`config.mk`:
```
export PLATFORM = asap7
export DESIGN_NAME = ifetch_prefetch_flat
export DESIGN_NICKNAME = d
export VERILOG_FILES = /design/src/rtl/ifetch_pkg.sv /design/src/rtl/ifetch_prefetch_if.sv /design/src/rtl/sync_fifo.sv /design/src/rtl/ifetch_prefetch.sv /design/src/flat_wrapper.sv
export SDC_FILE = /design/constraint.sdc
export NUM_CORES = 1
export LEC_CHECK = 0
export BUFFER_PORTS_ARGS = -buffer_cell BUFx2_ASAP7_75t_R
export CELL_PAD_IN_SITES_DETAIL_PLACEMENT = 0
export CELL_PAD_IN_SITES_GLOBAL_PLACEMENT = 2
export CORE_ASPECT_RATIO = 0.6
export CORE_MARGIN = 2
export CORE_UTILIZATION = 41
export CORNER = WC
export CTS_CLUSTER_DIAMETER = 15
export DETAILED_ROUTE_END_ITERATION = 7
export PLACE_DENSITY = 0.87
export SLEW_MARGIN = 20
export SYNTH_ARGS = -nofsm -noshare
export SYNTH_HDL_FRONTEND = slang
export SYNTH_SLANG_ARGS = --single-unit
export TNS_END_PERCENT = 1
```
`constraint.sdc`:
```
# times in ps, capacitances in fF
create_clock -name clk -period 1160 [get_ports clk]
set_input_delay 58 -clock clk [delete_from_list [all_inputs] [get_ports clk]]
set_output_delay 58 -clock clk [all_outputs]
set_load 10 [all_outputs]
```
`src/rtl/ifetch_pkg.sv`:
```
// rtl/ifetch_pkg.sv - shared types and defaults for the instruction-fetch front end
package ifetch_pkg;

    localparam int AW_DEF    = 8;
    localparam int DW_DEF    = 8;
    localparam int DEPTH_DEF = 4;

    typedef enum logic [1:0] {
        IDLE    = 2'd0,
        REQ     = 2'd1,
        DISCARD = 2'd2
    } fetch_state_t;

    // Prefetch FIFO entry: fetch address in the upper bits, fetched byte below.
    typedef struct packed {
        logic [AW_DEF-1:0] pc;
        logic [DW_DEF-1:0] data;
    } fifo_entry_t;

endpackage

```
`src/rtl/ifetch_prefetch_if.sv`:
```
// rtl/ifetch_prefetch_if.sv - one MemController requester port
interface ifetch_prefetch_if #(
    parameter int AW = 8,
    parameter int DW = 8
);
    logic          rden;
    logic          wren;
    logic [AW-1:0] addr;
    logic [DW-1:0] din;
    logic          acq;
    logic [DW-1:0] q;

    modport master (output rden, wren, addr, din, input acq, q);
    modport slave  (input rden, wren, addr, din, output acq, q);
endinterface

```
`src/rtl/sync_fifo.sv`:
```
// rtl/sync_fifo.sv - single-clock FIFO with push/pop/clear, occupancy count and head read
module sync_fifo #(
    parameter  int W     = 16,
    parameter  int DEPTH = 4,
    localparam int CW    = $clog2(DEPTH) + 1
) (
    input  logic          clk,
    input  logic          rst,
    input  logic          clear,
    input  logic          push,
    input  logic [W-1:0]  push_data,
    input  logic          pop,
    output logic [W-1:0]  head,
    output logic [CW-1:0] count
);
    localparam int PW = $clog2(DEPTH);

    logic [W-1:0]  mem [DEPTH];
    logic [PW-1:0] rd_ptr;
    logic [PW-1:0] wr_ptr;

    always_ff @(posedge clk) begin
        if (rst || clear) begin
            rd_ptr <= '0;
            wr_ptr <= '0;
            count  <= '0;
        end else begin
            if (push) wr_ptr <= wr_ptr + 1'b1;
            if (pop)  rd_ptr <= rd_ptr + 1'b1;
            case ({push, pop})
                2'b10:   count <= count + 1'b1;
                2'b01:   count <= count - 1'b1;
                default: count <= count;
            endcase
        end
    end

    always_ff @(posedge clk) begin
        if (push && !rst && !clear) mem[wr_ptr] <= push_data;
    end

    // Empty FIFO reads as zero so the head outputs are defined out of reset.
    assign head = (count != '0) ? mem[rd_ptr] : '0;

endmodule

```
`src/rtl/ifetch_prefetch.sv`:
```
// rtl/ifetch_prefetch.sv - fetch PC walker, MemController requester and prefetch buffer
module ifetch_prefetch
    import ifetch_pkg::*;
#(
    parameter int            AW       = AW_DEF,
    parameter int            DW       = DW_DEF,
    parameter int            DEPTH    = DEPTH_DEF,
    parameter logic [AW-1:0] RESET_PC = '0
) (
    input  logic                   clk,
    input  logic                   rst,
    input  logic                   pc_load,
    input  logic [AW-1:0]          pc_target,
    input  logic                   instr_ready,
    output logic                   instr_valid,
    output logic [DW-1:0]          instr_data,
    output logic [AW-1:0]          instr_pc,
    ifetch_prefetch_if.master      mem,
    output logic [AW-1:0]          fetch_pc,
    output logic [$clog2(DEPTH):0] fifo_count
);
    localparam int CW = $clog2(DEPTH) + 1;

    fetch_state_t     state, state_n;
    logic             rden_q, rden_n;
    logic [AW-1:0]    addr_q, addr_n;
    logic [AW-1:0]    pc_q, pc_n;
    logic             fifo_push, fifo_pop, fifo_clear;
    logic [AW+DW-1:0] head;
    logic [CW:0]      post_count;

    assign instr_valid = (fifo_count != '0);
    assign fifo_pop    = instr_valid && instr_ready && !pc_load;
    assign post_count  = {1'b0, fifo_count} + (CW+1)'(1) - (CW+1)'(fifo_pop);

    always_ff @(posedge clk) begin
        if (rst) begin
            state  <= IDLE;
            rden_q <= 1'b0;
            addr_q <= '0;
            pc_q   <= RESET_PC;
        end else begin
            state  <= state_n;
            rden_q <= rden_n;
            addr_q <= addr_n;
            pc_q   <= pc_n;
        end
    end

    always_comb begin
        state_n    = state;
        rden_n     = rden_q;
        addr_n     = addr_q;
        pc_n       = pc_q;
        fifo_push  = 1'b0;
        fifo_clear = 1'b0;
        case (state)
            IDLE: begin
                if (pc_load) begin
                    pc_n       = pc_target;
                    fifo_clear = 1'b1;
                end else if (fifo_count < CW'(DEPTH)) begin
                    state_n = REQ;
                    rden_n  = 1'b1;
                    addr_n  = pc_q;
                end
            end
            REQ: begin
                if (pc_load) begin
                    // A read still outstanding must be retired before a new address is issued.
                    pc_n       = pc_target;
                    fifo_clear = 1'b1;
                    if (mem.acq) begin
                        state_n = IDLE;
                        rden_n  = 1'b0;
                    end else begin
                        state_n = DISCARD;
                    end
                end else if (mem.acq) begin
                    fifo_push = 1'b1;
                    pc_n      = addr_q + 1'b1;
                    if (post_count < (CW+1)'(DEPTH)) begin
                        addr_n = addr_q + 1'b1;
                    end else begin
                        state_n = IDLE;
                        rden_n  = 1'b0;
                    end
                end
            end
            DISCARD: begin
                if (pc_load) begin
                    pc_n       = pc_target;
                    fifo_clear = 1'b1;
                end
                if (mem.acq) begin
                    state_n = IDLE;
                    rden_n  = 1'b0;
                end
            end
            default: begin
                state_n = IDLE;
                rden_n  = 1'b0;
            end
        endcase
    end

    sync_fifo #(
        .W     (AW + DW),
        .DEPTH (DEPTH)
    ) u_fifo (
        .clk       (clk),
        .rst       (rst),
        .clear     (fifo_clear),
        .push      (fifo_push),
        .push_data ({addr_q, mem.q}),
        .pop       (fifo_pop),
        .head      (head),
        .count     (fifo_count)
    );

    assign instr_pc   = head[AW+DW-1:DW];
    assign instr_data = head[DW-1:0];
    assign fetch_pc   = pc_q;
    assign mem.rden   = rden_q;
    assign mem.addr   = addr_q;
    assign mem.wren   = 1'b0;
    assign mem.din    = '0;

endmodule
```
`src/flat_wrapper.sv`:
```
// flat-port wrapper written by rule: the top's interface ports become plain ports
module ifetch_prefetch_flat import ifetch_pkg::*;
#(
    parameter int            AW       = AW_DEF,
    parameter int            DW       = DW_DEF,
    parameter int            DEPTH    = DEPTH_DEF,
    parameter logic [AW-1:0] RESET_PC = '0
)
  (clk, rst, pc_load, pc_target, instr_ready, instr_valid, instr_data, instr_pc, fetch_pc, fifo_count, mem_rden, mem_wren, mem_addr, mem_din, mem_acq, mem_q);
  ifetch_prefetch_if #(.AW(AW), .DW(DW)) mem_i ();
  input  logic clk;
  input  logic rst;
  input  logic pc_load;
  input  logic [AW-1:0] pc_target;
  input  logic instr_ready;
  output logic instr_valid;
  output logic [DW-1:0] instr_data;
  output logic [AW-1:0] instr_pc;
  output logic [AW-1:0] fetch_pc;
  output logic [$clog2(DEPTH):0] fifo_count;
  output wire logic [$bits(mem_i.rden)-1:0] mem_rden;
  output wire logic [$bits(mem_i.wren)-1:0] mem_wren;
  output wire logic [$bits(mem_i.addr)-1:0] mem_addr;
  output wire logic [$bits(mem_i.din)-1:0] mem_din;
  input wire logic [$bits(mem_i.acq)-1:0] mem_acq;
  input wire logic [$bits(mem_i.q)-1:0] mem_q;
  assign mem_rden = mem_i.rden;
  assign mem_wren = mem_i.wren;
  assign mem_addr = mem_i.addr;
  assign mem_din = mem_i.din;
  assign mem_i.acq = mem_acq;
  assign mem_i.q = mem_q;
  ifetch_prefetch #(.AW(AW), .DW(DW), .DEPTH(DEPTH), .RESET_PC(RESET_PC)) u_core (.clk(clk), .rst(rst), .pc_load(pc_load), .pc_target(pc_target), .instr_ready(instr_ready), .instr_valid(instr_valid), .instr_data(instr_data), .instr_pc(instr_pc), .mem(mem_i), .fetch_pc(fetch_pc), .fifo_count(fifo_count));
endmodule
```
Word level (Yosys, flattened, before mapping)

Memory sizes are Yosys's and may differ from the RTL's. A register that Yosys moved wholly into a read port is not among the register bits.
Cells that the tools add are included.

Add/sub/neg operators: 7
Magnitude comparators: 2
Eq/ne operators: 13
Muxes and demuxes: 36
Reduce and logical (&&, ||, !) cells: 19

Operators by type and width:

| cell                                                                         | number |
|---|---|
| 8-bit two-way mux                                                            | 8 |
| 8-bit case mux with 2 select lines                                           | 2 |
| 2-bit two-way mux                                                            | 9 |
| 16-bit two-way mux                                                           | 1 |
| 1-bit two-way mux                                                            | 13 |
| 8-bit by 1-bit adder with 8-bit output, second input constant                | 1 |
| 2-bit inequality test, second input constant                                 | 4 |
| 2-bit by 1-bit inequality test with 1-bit output, second input constant      | 3 |
| 3-bit inequality test, second input constant                                 | 2 |
| 2-bit case mux with 3 select lines                                           | 1 |
| 3-bit case mux with 2 select lines                                           | 1 |
| 6-bit AND reduction                                                          | 1 |
| 2-bit nonzero test                                                           | 3 |
| 5-bit AND reduction                                                          | 1 |
| 2-bit by 1-bit adder with 2-bit output, second input constant                | 2 |
| 3-bit by 1-bit adder with 4-bit output, second input constant                | 1 |
| 2-bit by 1-bit == test with 1-bit output, second input constant              | 2 |
| 2-bit == test, second input constant                                         | 2 |
| 1-bit logical AND                                                            | 4 |
| 4-bit by 3-bit less-than comparator with 1-bit output, second input constant | 1 |
| 4-bit AND reduction                                                          | 1 |
| 4-bit by 1-bit subtractor with 4-bit output                                  | 1 |
| 3-bit by 1-bit adder with 3-bit output, second input constant                | 1 |
| 1-bit zero test                                                              | 3 |
| 9 further kinds                                                              | 9 |

Register bits after elaboration: 26
RAM bits: 64
Word-level logic and storage cells: 85
Memories: 1

Memories:

| memory            | words | bits a word | read ports | clocked after Yosys merged registers in | wr ports | line            | text |
|---|---|---|---|---|---|---|---|
| u_core.u_fifo.mem | 4     | 16          | 1          | 1                                       | 1        | sync_fifo.sv:18 | `logic [W-1:0] mem [DEPTH];` |

Logic depth before layout (Yosys ltp)

Gate-level depths: netlist (run 1).

Depth after elaboration: 9
Mapped depth: 8
Depth with buffers taken out: 5

Modules after synthesis

A second synthesis (run 1) with hierarchy kept.

Cell total of the unflattened synthesis: 545
Area total of the unflattened synthesis: 67.432 um^2

Modules (own cells, without submodules):

| module          | instances | cells each | area each (um^2) |
|---|---|---|---|
| sync_fifo       | 1         | 377        | 48.231 |
| ifetch_prefetch | 1         | 168        | 19.202 |

Worst setup path before layout (run 1)

No wires, ideal clock.

Kind: register -> output
Start point: register u_core.u_fifo.count[2]
End point: output port instr_data[6]
Arrival time: 450.7 ps
Data required time: 1,102.0 ps
Path slack: 651.3 ps
Stages on the path, launching flop included: 7
Cell sequence: DFFHQNx1 > BUFx2 > INVx1 > OR3x1 > BUFx2 > BUFx2 > OA21x2

Longest elaborated chain between the ends: 2

Ends and longest elaborated chain:

| element                | line               | text |
|---|---|---|
| from (decl)            | sync_fifo.sv:14    | `output logic [CW-1:0] count` |
| from (signal assigned) | sync_fifo.sv:31    | `2'b10: count <= count + 1'b1;` |
| from (signal assigned) | sync_fifo.sv:32    | `2'b01: count <= count - 1'b1;` |
| from (signal assigned) | sync_fifo.sv:33    | `default: count <= count;` |
| 3-bit nonzero test     | -                  |  |
| via instr_valid        | flat_wrapper.sv:16 | `output logic instr_valid;` |
| 16-bit two-way mux     | sync_fifo.sv:43    | `assign head = (count != '0) ? mem[rd_ptr] : '0;` |
| to (decl)              | flat_wrapper.sv:17 | `output logic [DW-1:0] instr_data;` |

The timed path passes the listed nets, and every way through them passes these cells.

==> out/results.ini, run 1 <==
[synthesis]
synth_flop_cell = DFFHQNx1
synthCells = 556
synth_xor_area_share_pct = 1.41
yosys.area_share.simple_pct = 22.3
syn_avg_cell_area_sq_um = 0.123
synth_common_cells = DFFHQNx1 (92), NAND2x1 (77), OA21x2 (63), INVx1 (60), AO21x1 (44)
synth_area_sq_um = 68.4
synth_compound_area_share_pct = 26.8
synthAdderAreaFrac_pct = 0
yosysMostFrequentCell = DFFHQNx1
synth_comb_area_leader = compound AO/OA/AOI/OAI gates
synth-seq-cells = 92
yosysWarnings = 1
synth.distinct_cells = 27
synth_top_area_share_pct = 39.2
async_flop_share_pct = 0
yosysSeqAreaShare_pct = 39.2
synth_area_leader_cell = DFFHQNx1
synth_area_leaders = DFFHQNx1 (39%), NAND2x1 (9.8%), OA21x2 (9.4%), OA211x2 (6.8%), AO21x1 (5.6%)

[sta]
finalMaxSlewViolations = 0
hold_viol_final = 0
relSlewSlack_pct = 28.3
rsz0062_at_grt = false
fin_setup_tns_ps = 0
post-route-period-util_pct = 57.6
setup_viol = 0
max_clock_freq_mhz = 1500
finalClockSkew_ps = 7.68
fin_crit_ps = 668
tightestPinTransition_ps = 229

[cells_and_area]
syn_to_final_growth_pct = 9.29
num_antenna_cells = 0
design_area_sq_um = 74.8
final_util_pct = 46.4
drive_gt1_share_pct = 38.5
finalNetCount = 619

[floorplan]
core-area_sq_um = 161
placementRows = 36
dieArea_sq_um = 290
num_io_pins = 67
die_x_microns = 20.7
dieHeight_microns = 14.0
initial_core_util_pct = 42.5

[placed_design]
gp_congestion = 0.515
portBuffers = 57
dpl.hpwl_mm = 1.06
place_area_sq_um = 71.1

[clock_tree]
cts_tree = built
cts_buffer_depth = 2
cts_sinks = 92
post_cts_resized = 0
clk_latency_ps = 97
path_clk_slew_ps = 42
numCtsBuffers = 9
cts_root_buf = BUFx4
h-tree-depth = 3

[global_route]
grt_remaining_overflow = 0
grt_pass1_wl_mm = 2.29
grt_max_degree = 34
grt_usage_pct = 6.09
grt_pass1_vias = 4416

[routing]
first_pass_iters = 3
drtIter0Drc = 134
antenna_left = 0
drc = 0
wire_per_inst_microns = 2.18
num_vias = 4904
viasPerCell = 7.27
wirelength_mm = 1.47

[power_and_ir_drop]
p_leak_uw = 0.981
total_power_uw = 178
power.density_cell_area_mw_per_mm2 = 2380
vdd_drop_max_uv = 1130

[worst_setup_path]
crit_top_cell = BUFx2
cp_slowest_stage_delay_ps = 171
path_max_fanout = 33
cp.required_ps = 1102
cp.arrival_ps = 610
crit_type = register to output port
slowest_stage = DFFHQNx3
worstPathCellList = BUFx2 -> NAND2x1 -> OA211x2 -> OA21x2 -> BUFx2
critPathBufInv = 2
endpoint_kind = output port
critPathTopFamily = buffers and inverters
worstSetupStartpointType = register

[job]
maxCapViolCount = 0

[outcome]
status = finished clean

[hold_path]
hp-class = input port to register

==> worst reg2reg max path: cells and delay by family (launching register included) <==
family	cells	stage delay, ps
AO/OA/AOI/OAI	1	23
AND/OR/NAND/NOR	3	211
flip-flops	1	119
buffers and inverters	2	164
==> layer usage <==
metal | vias to the layer above | track usage (%) | share of wire (%) | wire, microns
M1 | 1923 | - | - | -
M2 | 2647 | 15.3 | 46 | 678
M3 | 278 | 10.8 | 43 | 627
M4 | 56 | 2.27 | 8.2 | 121
M5 | 0 | 1.49 | 3.3 | 48
M6 | 0 | 0 | 0 | 0
M7 | - | 0 | 0 | 0
==> timing repair <==
| action | in CTS | in global routing |
|---|---|---|
| endpoints found under the hold margin | 18 | 0 |
| hold buffers | 10 | 0 |
| setup buffers | 0 | 0 |
==> cell type report <==
cell class | count | area (sq um)
Fill cell | 841 | 86.3
Tap cell | 72 | 2.10
Inverter | 62 | 2.76
Clock inverter | 4 | 0.642
Tie cell | 9 | 0.394
Clock buffer | 12 | 1.63
Timing Repair Buffer | 76 | 5.83
Multi-Input combinational cell | 348 | 34.6
Sequential cell | 92 | 26.9
==> worst paths after layout <==
check / from / endpoint / slack (ps) / cells past startpoint
hold reg to reg: u_core.fetch_pc[1] / u_core.fetch_pc[1] / 91 / 1
hold / removal: pc_load / u_core.u_fifo.count[0] / 11 / 2
setup / recovery: register / instr_data[2] / 492 / 5
setup reg to reg: u_core.state[0] / u_core.u_fifo.mem[2][7] / 622 / 6
==> cell families (layout without fill, tap and decap cells) <==
family,after synthesis,in the layout
xor gates and xnor gates,6,6
AOI/OAI and AO/OA,172,172
and+or+nand+nor,170,170
buffers and inverters,115,154
other,1,9
DFF,92,92
==> per-stage QoR <==
| step | hold WS [ps] | worst slack (ps) | cells |
|---|---|---|---|
| after global routing | 7.05 | 468 | 675 |
| after floorplan | 68.2 | 651 | 564 |
| final | 11.1 | 492 | 675 |
| after CTS | 7.08 | 491 | 669 |
| after global placement | 91.8 | 614 | 643 |
| after detailed placement | 91.9 | 604 | 643 |
==> sequential cells by signal, indices dropped and copies added (netlist names), named ones only <==
register / count
u_core.fetch_pc: 8
u_core.mem.addr: 8
u_core.mem.rden: 1
u_core.state: 2
u_core.u_fifo.count: 3
u_core.u_fifo.mem: 64
u_core.u_fifo.rd_ptr: 2
u_core.u_fifo.wr_ptr: 2
==> cell usage in the layout, fill, tap and decap left out, types with 2 or more instances in the layout <==
cell	netlist	final
OA21x2	63	63
INVx1	60	60
BUFx6f	3	2
OR4x1	7	7
NAND2x1	77	77
BUFx4f	0	3
AOI21x1	4	4
INVx5	0	2
AOI211x1	7	7
BUFx2	40	71
AO21x1	44	44
XNOR2x2	6	6
BUFx4	0	9
OA211x2	40	40
NOR2x1	23	23
AND3x1	7	7
OR3x1	14	14
AND2x2	26	26
TIELOx1	1	9
OR5x1	2	2
AO32x1	4	4
OAI21x1	9	9
AND4x1	11	11
OR2x2	2	2
DFFHQNx1	92	91
==> report_power, final <==
group | internal [uW] | switching [uW] | total [uW]
clock network | 23.2 | 27.2 | 50.4
logic | 18.6 | 18.3 | 37.5
registers | 83.4 | 6.34 | 90.0
Power figures use the tool's default switching activity.
==> run 2, diff against run 1 <==
--- a/config.mk
+++ b/config.mk
@@ -10,11 +10,11 @@
 export CELL_PAD_IN_SITES_GLOBAL_PLACEMENT = 2
 export CORE_ASPECT_RATIO = 0.6
 export CORE_MARGIN = 2
-export CORE_UTILIZATION = 41
+export CORE_UTILIZATION = 38
 export CORNER = WC
 export CTS_CLUSTER_DIAMETER = 15
 export DETAILED_ROUTE_END_ITERATION = 7
-export PLACE_DENSITY = 0.87
+export PLACE_DENSITY = 0.82
 export SLEW_MARGIN = 20
 export SYNTH_ARGS = -nofsm -noshare
 export SYNTH_HDL_FRONTEND = slang
==> constraint.sdc (replaced) <==
# times in ps, capacitances in fF
create_clock -name clk -period 615 [get_ports clk]
set_input_delay 30.75 -clock clk [delete_from_list [all_inputs] [get_ports clk]]
set_output_delay 30.75 -clock clk [all_outputs]
set_load 10 [all_outputs]
==> run 2 against run 1 <==
  * First-iteration DRC count decreased by 13%
  * Clock power is 110% higher
  * Non-clock buffer count is 23 higher
  * Sequential share of layout area decreased by 0.99 points
==> out/results.ini, run 2 (synthesized netlist as in run 1, its figures left out) <==
[sta]
hold_viol_final = 0
finalMaxSlewViolations = 0
fin_crit_ps = 560
rsz0062_at_grt = false
post-route-period-util_pct = 91.0
max_clock_freq_mhz = 1790
setup_viol = 0
finalClockSkew_ps = 8.18
relSlewSlack_pct = 30.1
fin_setup_tns_ps = 0
tightestPinTransition_ps = 224

[global_route]
grt_pass1_wl_mm = 2.29
grt_usage_pct = 5.84
grt_max_degree = 27
grt_pass1_vias = 4337
grt_remaining_overflow = 0

[worst_setup_path]
critPathBufInv = 2
rr_endpoint = u_core.u_fifo.mem[2][9]
worstPathCellList = BUFx5 -> NAND2x1 -> OA211x2 -> OA21x2 -> BUFx2
r2r_slack_ps = 106
reg2reg_depth = 5
crit_type = register to output port
cp.required_ps = 584
r2r_start = u_core.state[0]
worstSetupStartpointType = register
critPathTopFamily = flip-flops
endpoint_kind = output port
cp.arrival_ps = 529
path_max_fanout = 26
slowest_stage = DFFHQNx3
cp_slowest_stage_delay_ps = 175

[floorplan]
num_io_pins = 67
die_x_microns = 21.3
placementRows = 37
core-area_sq_um = 172
initial_core_util_pct = 39.8
dieArea_sq_um = 307
dieHeight_microns = 14.4

[clock_tree]
h-tree-depth = 3
cts_buffer_depth = 2
cts_setup_buffers = 0
clk_latency_ps = 99
cts_sinks = 92
cts_root_buf = BUFx4
cts_tree = built
numCtsBuffers = 9
holdBufCountCts = 28
path_clk_slew_ps = 43
post_cts_resized = 0

[placed_design]
placedCellCount = 651
gp_congestion = 0.539
dpl.hpwl_mm = 1.10
portBuffers = 57

[cells_and_area]
finalNetCount = 642
fin_cells = 700
drive_gt1_share_pct = 40.7
nFillCells = 912
largest_register_ffs = 64
num_antenna_cells = 0
final_util_pct = 44.7
layout_common_cells = DFFHQNx1 (91), BUFx2 (91), NAND2x1 (77), OA21x2 (63), INVx1 (60)
syn_to_final_growth_pct = 12.4
largest_register = u_core.u_fifo.mem

[routing]
wirelength_mm = 1.49
viasPerCell = 7.08
wire_per_inst_microns = 2.13
antenna_left = 0
drc = 0
drtIter0Drc = 116
first_pass_iters = 4
num_vias = 4956

[hold_path]
hold_depth = 4
hold_path_end = u_core.mem.rden
hp-class = input port to register
min_from = instr_ready

[power_and_ir_drop]
p_leak_uw = 1.01
power.density_cell_area_mw_per_mm2 = 4510
vdd_drop_max_uv = 1620
total_power_uw = 347

[outcome]
status = finished clean

[job]
maxCapViolCount = 0

## run 2: final cells by class
class / count / area (sq um) / area share, %
tie: 9 / 0.394 / 0.512
timing repair buffer: 99 / 7.57 / 9.84
clock inverter: 4 / 0.598 / 0.777
multi-input combinational: 348 / 34.6 / 45.0
sequential: 92 / 26.9 / 34.9
tap: 74 / 2.16 / 2.81
clock buffer: 12 / 2.00 / 2.60
inverter: 62 / 2.76 / 3.58
## run 2: worst max-delay path by stage
stage	end	slack, ps	cells after the start	from
2_1_floorplan	instr_data[6]	134	6	u_core.u_fifo.count[2]
3_3_place_gp	u_core.u_fifo.mem[0][5]	120	5	u_core.state[0]
3_5_place_dp	u_core.u_fifo.mem[0][7]	111	5	u_core.state[0]
4_1_cts	instr_data[0]	53	5	register
5_1_grt	instr_data[7]	32	5	u_core.u_fifo.count[0]
6_report	instr_data[0]	55	5	register
## run 2: power by group
part | total [uW] | leakage (uW) | switching, uW | internal, uW
clock | 106 | 0.0452 | 50.8 | 54.7
combinational | 71.8 | 0.709 | 34.9 | 36.2
sequential | 169 | 0.260 | 11.7 | 157
## run 2: layer usage
layer / global-route usage [%] / part of all wire [%] / vias to the layer above / wire (microns)
M1: - / - / 1969 / -
M2: 14.9 / 46 / 2648 / 691
M3: 9.44 / 41 / 285 / 605
M4: 2.76 / 9.8 / 54 / 146
M5: 1.69 / 3.2 / 0 / 48
M6: 0 / 0 / 0 / 0
M7: 0 / 0 / - / 0
## run 2: tightest hold or removal path, delay by kind of cell
family / cells / cell delay, ps
AND/OR/NAND/NOR: 1 / 25
AO/OA/AOI/OAI: 2 / 50
buffers and inverters: 1 / 28
## run 2: metrics by stage
| step | worst slack (ps) | instance area [sq um] | hold slack, ps |
|---|---|---|---|
| 4_1_cts | 52.7 | 76.3 | 1.48 |
| 3_5_place_dp | 111 | 71.7 | 76.1 |
| 6_report | 55.0 | 76.9 | 10.8 |
| 2_1_floorplan | 134 | 68.8 | 40.9 |
| 5_1_grt | 32.2 | 76.9 | 0.730 |
| 3_3_place_gp | 120 | 71.7 | 76.0 |
